===== src/rtl/fetch_pkg.sv =====
// Shared types and PC arithmetic for the instruction fetch controller.
package fetch_pkg;

  localparam int PC_W       = 8;
  localparam int INSTR_W    = 8;
  localparam int IMEM_DEPTH = 6;
  localparam int JUMP_BIT   = 7;

  typedef enum logic [1:0] {
    IDLE  = 2'd0,
    FETCH = 2'd1,
    HOLD  = 2'd2,
    HALT  = 2'd3
  } state_t;

  // Any address outside the populated memory is steered back to 0.
  function automatic logic [PC_W-1:0] legal_pc(input logic [PC_W-1:0] addr);
    return (addr >= PC_W'(IMEM_DEPTH)) ? '0 : addr;
  endfunction

  function automatic logic [PC_W-1:0] next_pc(input logic [PC_W-1:0]    cur_pc,
                                               input logic [INSTR_W-1:0] instr);
    logic [PC_W-1:0] inc;
    inc = cur_pc + 1'b1;
    if (instr[JUMP_BIT]) begin
      return legal_pc(PC_W'(instr[5:0]));
    end
    return legal_pc(inc);
  endfunction

endpackage


===== src/rtl/fetch_buffer.sv =====
// Two-entry FIFO between fetch and decode; slot0 is always the head.
module fetch_buffer #(
  parameter int W = 16
) (
  input  logic         clk,
  input  logic         rst_n,
  input  logic         push_i,
  input  logic         pop_i,
  input  logic         flush_i,
  input  logic [W-1:0] din_i,
  output logic [W-1:0] dout_o,
  output logic         full_o,
  output logic         empty_o
);

  logic [W-1:0] slot0_q, slot0_d, slot1_q, slot1_d;
  logic [1:0]   cnt_q, cnt_d;
  logic         do_push, do_pop;

  assign full_o  = (cnt_q == 2'd2);
  assign empty_o = (cnt_q == 2'd0);
  assign do_pop  = pop_i && !empty_o;
  assign do_push = push_i && (!full_o || do_pop);
  assign dout_o  = empty_o ? '0 : slot0_q;

  always_comb begin
    slot0_d = slot0_q;
    slot1_d = slot1_q;
    cnt_d   = cnt_q;
    if (flush_i) begin
      cnt_d = 2'd0;
    end else begin
      case ({do_push, do_pop})
        2'b10: begin
          if (cnt_q == 2'd0) slot0_d = din_i;
          else               slot1_d = din_i;
          cnt_d = cnt_q + 2'd1;
        end
        2'b01: begin
          slot0_d = slot1_q;
          cnt_d   = cnt_q - 2'd1;
        end
        2'b11: begin
          // Simultaneous push/pop keeps occupancy; only the slots shift.
          if (cnt_q == 2'd1) begin
            slot0_d = din_i;
          end else begin
            slot0_d = slot1_q;
            slot1_d = din_i;
          end
        end
        default: ;
      endcase
    end
  end

  always_ff @(posedge clk or negedge rst_n) begin
    if (!rst_n) begin
      slot0_q <= '0;
      slot1_q <= '0;
      cnt_q   <= 2'd0;
    end else begin
      slot0_q <= slot0_d;
      slot1_q <= slot1_d;
      cnt_q   <= cnt_d;
    end
  end

endmodule


===== src/rtl/fetch_controller.sv =====
// Fetch sequencer: drives the PC, resolves fetch-time jumps, buffers instructions for decode.
module fetch_controller
  import fetch_pkg::*;
(
  input  logic               clk,
  input  logic               reset,
  output logic [PC_W-1:0]    imem_addr,
  input  logic [INSTR_W-1:0] imem_rdata,
  input  logic               redirect_valid,
  input  logic [PC_W-1:0]    redirect_pc,
  input  logic               halt_req,
  output logic               instr_valid,
  input  logic               instr_ready,
  output logic [INSTR_W-1:0] instr_code,
  output logic [PC_W-1:0]    instr_pc,
  output logic [PC_W-1:0]    pc,
  output logic               halted,
  output state_t             fsm_state
);

  state_t                    state_q, state_d;
  logic [PC_W-1:0]           pc_q, pc_d;
  logic                      push, pop, flush, full, empty;
  logic [INSTR_W+PC_W-1:0]   head;

  // Decode handshake: a transfer happens on a rising edge where instr_valid
  // and instr_ready are both high; instr_valid never depends on instr_ready.
  assign pop         = instr_valid && instr_ready;
  assign instr_valid = !empty;
  assign instr_code  = head[INSTR_W+PC_W-1:PC_W];
  assign instr_pc    = head[PC_W-1:0];
  assign imem_addr   = pc_q;
  assign pc          = pc_q;
  assign halted      = (state_q == HALT);
  assign fsm_state   = state_q;

  always_comb begin
    state_d = state_q;
    pc_d    = pc_q;
    push    = 1'b0;
    flush   = 1'b0;
    case (state_q)
      IDLE: state_d = FETCH;
      FETCH: begin
        // Priority: halt, then redirect, then the normal fetch.
        if (halt_req) begin
          state_d = HALT;
        end else if (redirect_valid) begin
          flush = 1'b1;
          pc_d  = legal_pc(redirect_pc);
        end else if (!full || pop) begin
          push = 1'b1;
          pc_d = next_pc(pc_q, imem_rdata);
        end else begin
          state_d = HOLD;
        end
      end
      HOLD: begin
        if (halt_req) begin
          state_d = HALT;
        end else if (redirect_valid) begin
          flush   = 1'b1;
          pc_d    = legal_pc(redirect_pc);
          state_d = FETCH;
        end else if (pop) begin
          state_d = FETCH;
        end
      end
      HALT: ;
      default: state_d = IDLE;
    endcase
  end

  always_ff @(posedge clk or negedge reset) begin
    if (!reset) begin
      state_q <= IDLE;
      pc_q    <= '0;
    end else begin
      state_q <= state_d;
      pc_q    <= pc_d;
    end
  end

  fetch_buffer #(
    .W(INSTR_W + PC_W)
  ) u_buffer (
    .clk     (clk),
    .rst_n   (reset),
    .push_i  (push),
    .pop_i   (pop),
    .flush_i (flush),
    .din_i   ({imem_rdata, pc_q}),
    .dout_o  (head),
    .full_o  (full),
    .empty_o (empty)
  );

endmodule


===== config.mk =====
export PLATFORM = ihp-sg13g2
export DESIGN_NAME = fetch_controller
export DESIGN_NICKNAME = d
export VERILOG_FILES = /design/src/rtl/fetch_pkg.sv /design/src/rtl/fetch_buffer.sv /design/src/rtl/fetch_controller.sv
export SDC_FILE = /design/constraint.sdc
export NUM_CORES = 1
export LEC_CHECK = 0
export ABC_CLOCK_PERIOD_IN_PS = 1910
export BUFFER_PORTS_ARGS = -buffer_cell sg13g2_buf_2
export CAP_MARGIN = 20
export CORE_MARGIN = 35
export CORE_UTILIZATION = 56
export CTS_BUF_LIST = sg13g2_buf_4 sg13g2_buf_8
export DETAILED_ROUTE_END_ITERATION = 8
export GPL_TIMING_DRIVEN = 0
export PLACE_DENSITY = 0.88
export SLEW_MARGIN = 20
export SYNTH_ARGS = -nofsm -noshare
export SYNTH_HDL_FRONTEND = slang
export SYNTH_SLANG_ARGS = --single-unit

===== constraint.sdc =====
create_clock -name clk -period 1.91 [get_ports clk]
set_clock_uncertainty 0.1 [all_clocks]
set_input_delay 0.2865 -clock clk [delete_from_list [all_inputs] [get_ports clk]]
set_output_delay 0.2865 -clock clk [all_outputs]
set_load 0.005 [all_outputs]

; Word level (Yosys, flattened, before mapping)
; Index checks and enable logic that the tools add are counted.
; W data, S select, Z words.
[classes]
bitwise_logic = 1
magnitude_cmp = 3
n_eq_ne = 18
n_addsub = 3
reduce_logical = 19
mux = 39
[op_table]
columns = op, count
row1 = $mux W16, 5
row2 = $mux W8, 9
row3 = $pmux W16 S3, 1
row4 = $pmux W16 S2, 1
row5 = $ge A8 B3 Y1 const B, 2
row6 = $pmux W8 S2, 1
row7 = $mux W2, 7
row8 = $mux W1, 12
row9 = $eq A2 B2 Y1 const B, 5
row10 = $ne A2 B2 Y1 const B, 5
row11 = $ne A3 B3 Y1 const B, 3
row12 = $reduce_bool A3 Y1, 3
row13 = $add A8 B1 Y8 const B, 1
row14 = $reduce_and A4 Y1, 2
row15 = $eq A2 B1 Y1 const B, 3
row16 = $ge A6 B3 Y1 const B, 1
row17 = $mux W6, 1
row18 = $pmux W2 S3, 1
row19 = $reduce_and A5 Y1, 1
row20 = $logic_not A2 Y1, 2
row21 = $ne A4 B4 Y1 const B, 1
row22 = $pmux W2 S2, 1
row23 = $reduce_bool A2 Y1, 2
row24 = $logic_and A1 B1 Y1, 3
row25 = 8 further kinds, 10
[totals]
wordCells = 88
ff_bits = 44
inputBits = 21
output_inout_bits = 36

; Longest topological paths before layout
; Gate-level depths: netlist of the first run.
[logic_depth]
depth_word = 13
depth_mapped = 7
ltp_nobuf = 5

; By module
; A second synthesis of the first run with hierarchy kept.
[hier_totals]
cells_unflattened = 196
area_unflattened_um2 = 3782.8
[modules_own_cells]
columns = mod, cells_each, seq_area_each_um2, n_inst, area_each_um2
row1 = fetch_buffer, 124, 1665.6, 1, 2955.7
row2 = fetch_controller, 72, 244.9, 1, 827.2

; Worst setup path after synthesis of the first run
; Ideal clock, no wire load.
[synth_timing]
path_kind = input to register
from = input instr_ready
to = register u_buffer.slot0_q[1]
setup_ns = 0.122
stages = 6
path_buffers = 2
slack_ns = 0.764
arrival_time_ns = 0.924
required_ns = 1.688
path_cell_list = buf_4 and2_1 nor2_2 buf_4 mux2_1 mux2_1
[synth_via]
elab_chain_cells = 10
word_cells_on_any_way = 16
cone_classes = 4 x eq/ne / 5 x mux / 7 x reduce/logical
[synth_rtl]
columns = item, line
row1 = start: declaration, fetch_controller.sv:13  ; input logic instr_ready,
row2 = $logic_and A1 B1 Y1 *, fetch_controller.sv:28  ; assign pop = instr_valid && instr_ready;
row3 = $logic_or A1 B1 Y1, fetch_controller.sv:51  ; end else if (!full || pop) begin
row4 = $mux W1, fetch_controller.sv:51
row5 = $mux W1, fetch_controller.sv:48  ; end else if (redirect_valid) begin
row6 = $mux W1, fetch_controller.sv:46  ; if (halt_req) begin
row7 = $mux W1, fetch_controller.sv:42  ; case (state_q)
row8 = $logic_and A1 B1 Y1, fetch_buffer.sv:23  ; assign do_push = push_i && (!full_o || do_pop);
row9 = $eq A2 B2 Y1 / $eq A2 B1 Y1 (equally long branches), fetch_buffer.sv:33  ; case ({do_push, do_pop})
row10 = $ne A2 B1 Y1 (no line) / $reduce_bool A3 Y1 (equally long branches), -
row11 = $reduce_and A3 Y1 (no line), -
row12 = end signal: assignment, fetch_buffer.sv:63  ; slot0_q <= slot0_d;
row13 = end: declaration, fetch_buffer.sv:16  ; logic [W-1:0] slot0_q, slot0_d, slot1_q, slot1_d;
; Mark *: on every way between the ends. The rest lies on a longest branch, timed or not.
; A chain may end at the register's enable or synchronous reset.

; Worst setup path after layout of the first run
[layout_timing]
from = register u_buffer.cnt_q[1]
to = output instr_code[7]
[layout_via]
elab_chain_cells = 2
[layout_rtl]
columns = item, line
row1 = start: declaration, fetch_buffer.sv:17  ; logic [1:0] cnt_q, cnt_d;
row2 = start signal: assignment, fetch_buffer.sv:65  ; cnt_q <= cnt_d;
row3 = $logic_not A2 Y1, fetch_buffer.sv:21  ; assign empty_o = (cnt_q == 2'd0);
row4 = $mux W16, fetch_buffer.sv:24  ; assign dout_o = empty_o ? '0 : slot0_q;
row5 = end: declaration, fetch_controller.sv:14  ; output logic [INSTR_W-1:0] instr_code,
; Every way passes these cells.

==> summary.md, run 1 <==
| Metric | Value |
|---|---|
| Outcome | complete, no violations |
| Largest net degree at the start of global routing | 9 |
| Buf/Inv on CP | 4 |
| Fmax | 630 MHz |
| Worst-path cell chain | nor2_2, inv_1, buf_1, buf_1, and2_1, buf_2 |
| Critical Path Most Common Cell | buf_1 |
| CP required | roughly 1.5 ns |
| Routed vias/inst | roughly 5.5 |
| CTS Buf Count | 9 |
| Routed vias | around 1,400 |
| Post-synth top area cell | dfrbpq_1 |
| Die W | 144 um |
| Top post-synthesis cells by area | dfrbpq_1, mux2_1, buf_1 |
| Initial antenna violation count | 0 |
| Crit-path slowest cell | dfrbpq_1 |
| # nets final | approximately 280 |
| Commonest non-fill, non-tap cell in the layout | buf_2 |
| Area growth from synthesis to layout | 22.5% |
| Critical path peak fanout | 8 |
| Global-route wire length before repair | roughly 10,000 um |
| Port buffer count | 40 |
| Post-synthesis sequential area ratio | 46.3% |
| RSZ-0062 raised after global routing | no |
| Global-route usage over all layers | about 4.5% |
| Min Hold Slack | about 0.12 ns |
| Post_cts resized | 0 |
| Worst hold stages | 2 |
| Total global routing overflow | 0 |
| Clk slew on worst S/H paths | roughly 0.040 ns |
| Post-DP HPWL | just under 6000 um |
| Die Height | roughly 140 um |
| Post-route DRC | 0 |
| Flops & latches, synth | 29 |
| Syn Inst Count | approximately 180 |
| Max Cap Viol | 0 |
| R2R cell count | 7 |
| HP Class | in2reg |
| Clock sink count | 29 |
| Post-Syn Area | roughly 3000 um^2 |
| Arr. time, crit path | 1.20 ns |
| CTS Root Cell | buf_4 |
| Routed WL per cell | approximately 27 um |
| CTS tree | built |
| Fin crit period | 1.59 ns |
| Setup_tns | 0 ns |
| Crit end category | output pin |
| Vias in the first global route | 1,464 |
| Fillers | 215 |
| Levels on crit path | 6 |
| Power per cell area | 339 nW/um^2 |
| Detailed Route WL | between 6000 and 7000 um |
| Slew @ Worst Pin | 0.247 ns |
| Final ANT Viol Nets | 0 |
| N_taps | 0 |
| Core region area | between 5000 and 6000 um^2 |
| Most frequent cells in the layout | buf_2, buf_1, mux2_1 |
| Final setup fails | 0 |
| DIE AREA | ~21,000 um^2 |
| H-tree depth | 3 |
| Number of diodes | 0 |
| Worst slew margin | between 90% and 100% |
| Hold buffer count at CTS | 0 |
| Leak | about 110 nW |
| CP delay by family, top | buffers and inverters |
| Worst-Skew Late Latency | around 0.21 ns |
| Initial drt markers | 81 |
| Row count | 18 |
| Yosys top cell area share | a little under half |
| Slowest cell delay on critical path | between 0.2 and 0.25 ns |
| Share of cells above drive strength 1 | 25.1% |
| Syn Area/Cell | 17.3 um^2 |
| Final Hold Vio Count | 0 |
| Worst vdd ir | around 2500 uV |
| # Post-CTS Setup Buffers | 0 |
| Slew Limit Fails | 0 |
| Drt pass-1 iters | 4 |
| I/O pin count | between 50 and 60 |
| Tcrit/Tclk final | between 80% and 90% |
| Starting density of the core | approximately 60% |
| Max-fanout violation count | 0 |
| Gp weighted congestion | approximately 0.58 |
| YS warnings | 1 |
| Class of the most critical setup path | reg2out |
| CP startpoint kind | register |
| Distinct cells, synth | 29 |
| Clock tree buffer depth | 2 |
metrics by stage:
stage / area (um^2) / utilization (%) / total power [mW] / instances / worst slack, ns
detailed placement: 3620 / 71.9 / 0.958 / 243 / 0.333
global placement: 3540 / 70.3 / 0.950 / 232 / 0.618
global route: 3760 / 74.8 / 1.32 / 255 / 0.193
finish: 3760 / 74.8 / 1.27 / 255 / 0.324
floorplan: 3170 / - / 0.916 / 192 / 0.764
CTS: 3760 / 74.8 / 1.28 / 255 / 0.301
final timing paths:
check                      slack (ns)                    to                start
max                              0.32         instr_code[7]    u_buffer.cnt_q[1]
min                              0.12     u_buffer.cnt_q[1]          instr_ready
max reg2reg                      0.41   u_buffer.slot0_q[9]         fsm_state[0]
min reg2reg                      0.19   u_buffer.slot1_q[2]  u_buffer.slot1_q[2]
max in group asynchronous        1.01  u_buffer.slot0_q[11]                reset
min in group asynchronous        0.39          fsm_state[0]                reset
per-layer routing:
| metal | vias up | GRT usage [%] | routed length, um |
|---|---|---|---|
| Metal3 | 20 | 8.50 | 3700 |
| Metal1 | 752 | - | - |
| Metal2 | 640 | 9.49 | 3150 |
| Metal5 | - | 0 | 0 |
| Metal4 | 0 | 0 | 95 |
cells by family (layout without fill, tap and decap cells):
kind of cell,after synthesis,count (layout),synth area share [%]
flops,29,29,46.3
compound gates,28,28,9.15
mux,32,32,19.0
buf+inv,31,94,8.68
other cells,1,15,0.236
simple gates,56,56,16.2
xor+xnor,1,1,0.473
sequential cells by signal, summed over array words and instances, names as in the netlist:
| signal | count |
|---|---|
| fsm_state | 2 |
| u_buffer.slot0_q | 11 |
| u_buffer.slot1_q | 11 |
| u_buffer.cnt_q | 2 |
| imem_addr | 3 |
synth_stat cells:
master / count
inv_1: 7
a21oi_1: 7
o21ai_1: 13
nand3_1: 1
mux2_1: 30
and2_2: 1
nor2b_2: 1
nor4_1: 1
nand2b_1: 6
tielo: 1
mux2_2: 2
a21o_1: 1
nand2_1: 11
buf_1: 19
a21oi_2: 2
nor2_2: 3
nand2_2: 1
or2_1: 2
nand4_1: 3
xnor2_1: 1
nor2_1: 6
dfrbpq_1: 29
nor3_1: 2
buf_4: 3
a221oi_1: 1
a22oi_1: 4
buf_8: 2
and2_1: 14
nor2b_1: 4
final cells by class:
type                            instances  area, um^2  area share (%)
Sequential cell                        29        1420            37.8
Tie cell                               15         109            2.89
Clock buffer                            9         131            3.47
Inverter                                7        38.1            1.01
Multi-Input combinational cell        117        1380            36.6
Clock inverter                          3        16.3           0.434
Timing Repair Buffer                   51         443            11.8
Buffer                                 24         229            6.08
where the power goes:
part	internal (mW)	switching (mW)
combinational	0.0444	0.0426
sequential	0.854	0.0120
clock	0.176	0.145
(Power assumes the default switching activity.)
==> run 2, diff against run 1 <==
--- a/config.mk
+++ b/config.mk
@@ -5,15 +5,16 @@
 export SDC_FILE = /design/constraint.sdc
 export NUM_CORES = 1
 export LEC_CHECK = 0
-export ABC_CLOCK_PERIOD_IN_PS = 1910
+export ABC_AREA = 1
+export ABC_CLOCK_PERIOD_IN_PS = 1500
 export BUFFER_PORTS_ARGS = -buffer_cell sg13g2_buf_2
 export CAP_MARGIN = 20
 export CORE_MARGIN = 35
-export CORE_UTILIZATION = 56
+export CORE_UTILIZATION = 53
 export CTS_BUF_LIST = sg13g2_buf_4 sg13g2_buf_8
 export DETAILED_ROUTE_END_ITERATION = 8
 export GPL_TIMING_DRIVEN = 0
-export PLACE_DENSITY = 0.88
+export PLACE_DENSITY = 0.83
 export SLEW_MARGIN = 20
 export SYNTH_ARGS = -nofsm -noshare
 export SYNTH_HDL_FRONTEND = slang
==> constraint.sdc (replaced) <==
create_clock -name clk -period 1.5 [get_ports clk]
set_clock_uncertainty 0.1 [all_clocks]
set_input_delay 0.225 -clock clk [delete_from_list [all_inputs] [get_ports clk]]
set_output_delay 0.225 -clock clk [all_outputs]
set_load 0.005 [all_outputs]
==> run 2 against run 1 <==
Sequential share of layout area shrank 2.4 points; total power is 120% higher; sequential power grew 70%; clock power grew 29%; cell count up 24%; via count rose by 11%; synthesized cell count up 33%; flip-flop and latch count unchanged; hold slack got worse by 0.014 ns; worst setup slack lost 0.19 ns; design area increased by 6.9%; die area increased by 6.9%; largest cell class is now multi-input combinational cells.
==> summary.md, run 2 <==
| Metric | Value |
|---|---|
| Outcome | complete, no violations |
| Post-synth top area cell | dfrbpq_1 |
| Non-Filler Instances | around 320 |
| Fillers | roughly 310 |
| Port buffer count | 41 |
| RSZ-0062 raised after global routing | no |
| H-tree depth | 3 |
| Worst hold stages | 3 |
| Tcrit/Tclk final | between 90 and 100% |
| Detailed Route WL | 7270 um |
| Syn Area/Cell | approximately 14 um^2 |
| Launch point of the critical path | fsm_state[1] |
| R2R cell count | 10 |
| Gp weighted congestion | roughly 0.55 |
| Worst slew margin | around nine tenths |
| Slew @ Worst Pin | between 0.2 and 0.25 ns |
| Setup_tns | 0 ns |
| Critical path peak fanout | 8 |
| Power per cell area | a little over 700 nW/um^2 |
| N_taps | 0 |
| I/O pin count | 57 |
| Post-DP HPWL | slightly above 6000 um |
| Clock tree buffer depth | 2 |
| Starting density of the core | between 50% and 60% |
| CTS tree | built |
| Row count | 20 |
| Fmax | 733 MHz |
| Clk slew on worst S/H paths | roughly 0.040 ns |
| Clk pwr share | between 10% and 20% |
| Layout Cell Area excl Fill | roughly 4000 um^2 |
| Share of cells above drive strength 1 | roughly 29% |
| Fin util | 67.6% |
| Class of the most critical setup path | reg2reg |
| Most frequent cells in the layout | buf_2, nand2_1, buf_1 |
| # Post-CTS Setup Buffers | 0 |
| Post-synthesis sequential area ratio | around 43% |
| Max-fanout violation count | 0 |
| Syn Inst Count | approximately 240 |
| Global-route usage over all layers | under 10% |
| Slew Limit Fails | 0 |
| YS warnings | 1 |
| Routed vias/inst | between 4 and 5 |
| Drt pass-1 iters | 4 |
| Reg-to-reg endpoint | u_buffer.slot0_q[12] |
| Clock sink count | 29 |
| R2r startpoint | fsm_state[1] |
| Total global routing overflow | 0 |
| Placed cell area | 3870 um^2 |
| Crit end category | register |
| Final ANT Viol Nets | 0 |
| Worst vdd ir | 8280 uV |
| Area growth from synthesis to layout | 21.8% |
| Post-route DRC | 0 |
| Main synth FF type | dfrbpq_1 |
| Internal power | around 2.1 mW |
| Distinct cells, synth | 25 |
| Fin crit period | 1.36 ns |
| Worst R2R Setup Slack | between 0.1 and 0.15 ns |
| Die W | between 100 and 150 um |
| CTS Buf Count | 9 |
| Placed instance count | slightly above 300 |
| # nets final | between 300 and 400 |
| Leak | 145 nW |
| Routed WL per cell | 22.9 um |
| CP startpoint kind | register |
| Critical path endpoint | u_buffer.slot0_q[12] |
| Pre-CTS setup slack | between 0.03 and 0.04 ns |
| Top post-synthesis cells by area | dfrbpq_1, nand3_1, nand2_1 |
| Worst-Skew Late Latency | 0.22 ns |
| Top-count cell post-synth | nand2_1 |
| Routed vias | 1,569 |
| Global-route wire length before repair | ~11,000 um |
| Largest net degree at the start of global routing | 9 |
| Logic pwr share | between 30% and 40% |
| Core region area | 5950 um^2 |
| HP Class | in2reg |
| Die Height | between 100 and 150 um |
| Final setup fails | 0 |
| Arr. time, crit path | roughly 1.4 ns |
| Final Hold Vio Count | 0 |
| Flops & latches, synth | 29 |
| DIE AREA | between 20,000 and 25,000 um^2 |
| Sequential group share of total power | 51.8% |
| CTS Root Cell | buf_4 |
| Final setup margin | around 0.14 ns |
| Vias in the first global route | 1,606 |
| Max Cap Viol | 0 |
| Commonest non-fill, non-tap cell in the layout | buf_2 |
| Yosys top cell area share | a little over two fifths |
| Number of diodes | 0 |
| Initial drt markers | roughly 110 |
| Top cells by count, synth | nand2_1, dfrbpq_1, nand3_1 |
| Initial antenna violation count | 0 |
| Post-Syn Area | between 3000 and 4000 um^2 |
| Sw power | roughly 0.77 mW |
| Switch share | a little over a quarter |
| CP required | 1.50 ns |
-- run 2: what timing repair did --
action                                  4_1_cts  5_1_grt
endpoints found under the setup margin        0        9
hold buffers                                  0        0
endpoints found under the hold margin         0        0
gates resized for setup                       0        3
-- run 2: power by group through the flow --
| stage | clock, mW | combinational (mW) | sequential (mW) |
|---|---|---|---|
| global route | 0.459 | 1.08 | 1.49 |
| floorplan | 0 | 0.615 | 1.46 |
| detailed placement | 0 | 0.970 | 1.49 |
| CTS | 0.424 | 0.976 | 1.48 |
| finish | 0.413 | 0.958 | 1.47 |
| global placement | 0 | 0.921 | 1.48 |
-- run 2: cells by family (layout without fill, tap and decap cells) --
family | count (synthesis) | after routing | synth area share (%)
compound gates | 25 | 25 | 7.09
simple gates | 128 | 128 | 36.1
buf+inv | 51 | 117 | 12.3
xor+xnor | 3 | 3 | 1.32
flops | 29 | 29 | 43.0
other cells | 1 | 15 | 0.220
-- run 2: cell type report --
cell class,instances,area [um^2],share of cell area [%]
sequential,29,1420,35.3
clock inverter,3,16.3,0.406
multi-input combinational,156,1470,36.5
timing repair buffer,54,472,11.7
tie,15,109,2.71
buffer,27,265,6.59
inverter,24,140,3.47
clock buffer,9,131,3.25
-- run 2: through the flow --
stage / power (mW) / hold slack (ns)
floorplan: 2.08 / 0.166
global placement: 2.40 / 0.175
detailed placement: 2.46 / 0.178
CTS: 2.88 / 0.0957
global route: 3.03 / 0.0980
finish: 2.84 / 0.104
-- run 2: worst min-delay path by stage --
stage | startpoint | to | slack [ns]
4_1_cts | imem_rdata[6] | u_buffer.slot1_q[14] | 0.1
5_1_grt | imem_rdata[3] | u_buffer.slot1_q[11] | 0.1
3_3_place_gp | u_buffer.slot1_q[11] | u_buffer.slot1_q[11] | 0.18
2_1_floorplan | u_buffer.slot1_q[10] | u_buffer.slot1_q[10] | 0.17
6_report | imem_rdata[6] | u_buffer.slot1_q[14] | 0.10
3_5_place_dp | u_buffer.slot1_q[11] | u_buffer.slot1_q[11] | 0.18
-- run 2: critical path, stage by stage, from the launching register on --
cell and delay [ns]:
dfrbpq_1 0.23, inv_4 0.04, nand2_2 0.07, nor3_2 0.14, nand2_2 0.11, nand2_2 0.08
buf_8 0.08, buf_1 0.17, nand3_1 0.11, nand3_1 0.08, nand2_1 0.05
-- run 2: metal layers --
metal	share of wire [%]	global-route usage [%]	routed length, um
Metal2	50	10.9	3610
Metal5	0	0	0
Metal4	2.1	0.101	152
Metal3	48	7.71	3510
==> run 3, diff against run 2 <==
--- a/config.mk
+++ b/config.mk
@@ -13,7 +13,7 @@
 export CORE_UTILIZATION = 53
 export CTS_BUF_LIST = sg13g2_buf_4 sg13g2_buf_8
 export DETAILED_ROUTE_END_ITERATION = 8
-export GPL_TIMING_DRIVEN = 0
+export GPL_TIMING_DRIVEN = 1
 export PLACE_DENSITY = 0.83
 export SLEW_MARGIN = 20
 export SYNTH_ARGS = -nofsm -noshare
==> run 3 against run 2 <==
Register-to-register slack improved by 0.09 ns; critical path depth decreased by 2; worst setup slack better by 0.088 ns; cell count shrank 8.5%.
==> summary.md, run 3 (synthesis results as in run 2) <==
| Metric | Value |
|---|---|
| Port buffer count | 41 |
| # nets final | 310 |
| Detailed Route WL | between 6000 and 7000 um |
| CTS tree | built |
| R2r startpoint | fsm_state[1] |
| Crit-path slowest cell | dfrbpq_1 |
| I/O pin count | 57 |
| Fmax | ~800 MHz |
| Area growth from synthesis to layout | 13.7% |
| Post-route DRC | 0 |
| Most frequent cells in the layout | buf_2, nand2_1, dfrbpq_1 |
| Global-route wire length before repair | around 9700 um |
| Die W | approximately 150 um |
| Fin util | approximately 63% |
| Min Hold Slack | around 0.11 ns |
| Leak | between 150 and 200 nW |
| Core region area | ~6000 um^2 |
| Gp weighted congestion | 0.553 |
| Share of cells above drive strength 1 | around 29% |
| Drt pass-1 iters | 4 |
| RSZ-0062 raised after global routing | no |
| Vias in the first global route | around 1,600 |
| Worst vdd ir | around 5900 uV |
| Total global routing overflow | 0 |
| # Post-CTS Setup Buffers | 0 |
| CP startpoint kind | register |
| Worst slew margin | 89.5% |
| Final setup fails | 0 |
| Clk slew on worst S/H paths | around 0.040 ns |
| Tcrit/Tclk final | 85.1% |
| Class of the most critical setup path | reg2reg |
| Crit end category | register |
| Global-route usage over all layers | between 4 and 5% |
| CP required | roughly 1.5 ns |
| CTS Buf Count | 9 |
| Worst R2R Setup Slack | between 0.2 and 0.25 ns |
| Setup_tns | 0 ns |
| Arr. time, crit path | 1.27 ns |
| Layout Cell Area excl Fill | between 3000 and 4000 um^2 |
| Slew Limit Fails | 0 |
| DIE AREA | 22,200 um^2 |
| Critical path peak fanout | 8 |
| Pre-CTS setup slack | around 0.23 ns |
| Post-DP HPWL | around 5500 um |
| Fillers | about 330 |
| Clock tree buffer depth | 2 |
| H-tree depth | 3 |
| Starting density of the core | a little under three fifths |
| Largest net degree at the start of global routing | 9 |
| Power per cell area | 723 nW/um^2 |
| Max-fanout violation count | 0 |
| Max Cap Viol | 0 |
| Initial drt markers | ~90 |
| Die Height | 149 um |
| Worst-path cell chain | inv_4, nand2_2, nor3_2, nand3_1, a21oi_2, buf_1, nand3_1, nand2_1 |
| Hold buffer count at CTS | 0 |
| Placed cell area | ~3600 um^2 |
| Final setup margin | 0.223 ns |
| Reg-to-reg endpoint | u_buffer.slot0_q[10] |
| Slew @ Worst Pin | ~0.26 ns |
| Final Hold Vio Count | 0 |
| Row count | 20 |
| Clock sink count | 29 |
| Routed WL per cell | about 22 um |
| CTS Root Cell | buf_4 |
| HP Class | in2async |
| Worst-Skew Late Latency | around 0.22 ns |
| Slowest cell delay on critical path | roughly 0.23 ns |
| Outcome | complete, no violations |
| Fin crit period | 1.28 ns |
| Final ANT Viol Nets | 0 |
| R2R cell count | 8 |
| Commonest non-fill, non-tap cell in the layout | buf_2 |
| N_taps | 0 |
| Post_cts resized | 0 |
| Critical Path Most Common Cell | nand3_1 |
| Initial antenna violation count | 0 |
| Routed vias | around 1,500 |
| Routed vias/inst | about 5.2 |
| Number of diodes | 0 |
[run 3: through the flow]
step / instances / total power, mW
6_report: 290 / 2.72
5_1_grt: 290 / 2.89
4_1_cts: 290 / 2.75
3_5_place_dp: 278 / 2.34
3_3_place_gp: 278 / 2.32
2_1_floorplan: 251 / 2.08
[run 3: worst max-delay path, delay by kind of cell (launching register included)]
family                 cells  cell delay (ns)
AOI/OAI and AO/OA          1             0.14
buffers and inverters      2             0.22
DFF                        1             0.23
and+or+nand+nor            5             0.48
[run 3: layout make-up]
cell class / instances / area [um^2] / area share [%]
clock inverters: 3 / 16.3 / 0.435
tie cells: 15 / 109 / 2.90
repair buffers: 54 / 470 / 12.5
inverters: 24 / 140 / 3.72
flip-flops and latches: 29 / 1420 / 37.8
multi-input cells: 156 / 1470 / 39.1
clock buffers: 9 / 131 / 3.48
[run 3: routing by layer]
metal | global-route usage (%) | wire length (um) | vias up
Metal1 | - | - | 850
Metal2 | 8.84 | 3110 | 648
Metal3 | 7.47 | 3330 | 16
Metal4 | 0 | 45 | 0
Metal5 | 0 | 0 | -
[run 3: how the worst max path moves through the flow]
stage,startpoint,to,slack [ns],cells after the start
3_5_place_dp,instr_ready,u_buffer.slot0_q[14],0.23,10
3_3_place_gp,halt_req,u_buffer.slot1_q[13],0.24,5
6_report,fsm_state[1],u_buffer.slot0_q[10],0.22,8
4_1_cts,u_buffer.cnt_q[1],instr_code[5],0.20,4
2_1_floorplan,fsm_state[1],u_buffer.slot0_q[10],0.44,9
5_1_grt,u_buffer.cnt_q[1],u_buffer.slot1_q[13],0.1,5
[run 3: power breakdown]
| part | switching (mW) | internal [mW] | total, mW |
|---|---|---|---|
| logic | 0.435 | 0.404 | 0.839 |
| registers | 0.108 | 1.37 | 1.47 |
| clock network | 0.180 | 0.225 | 0.405 |
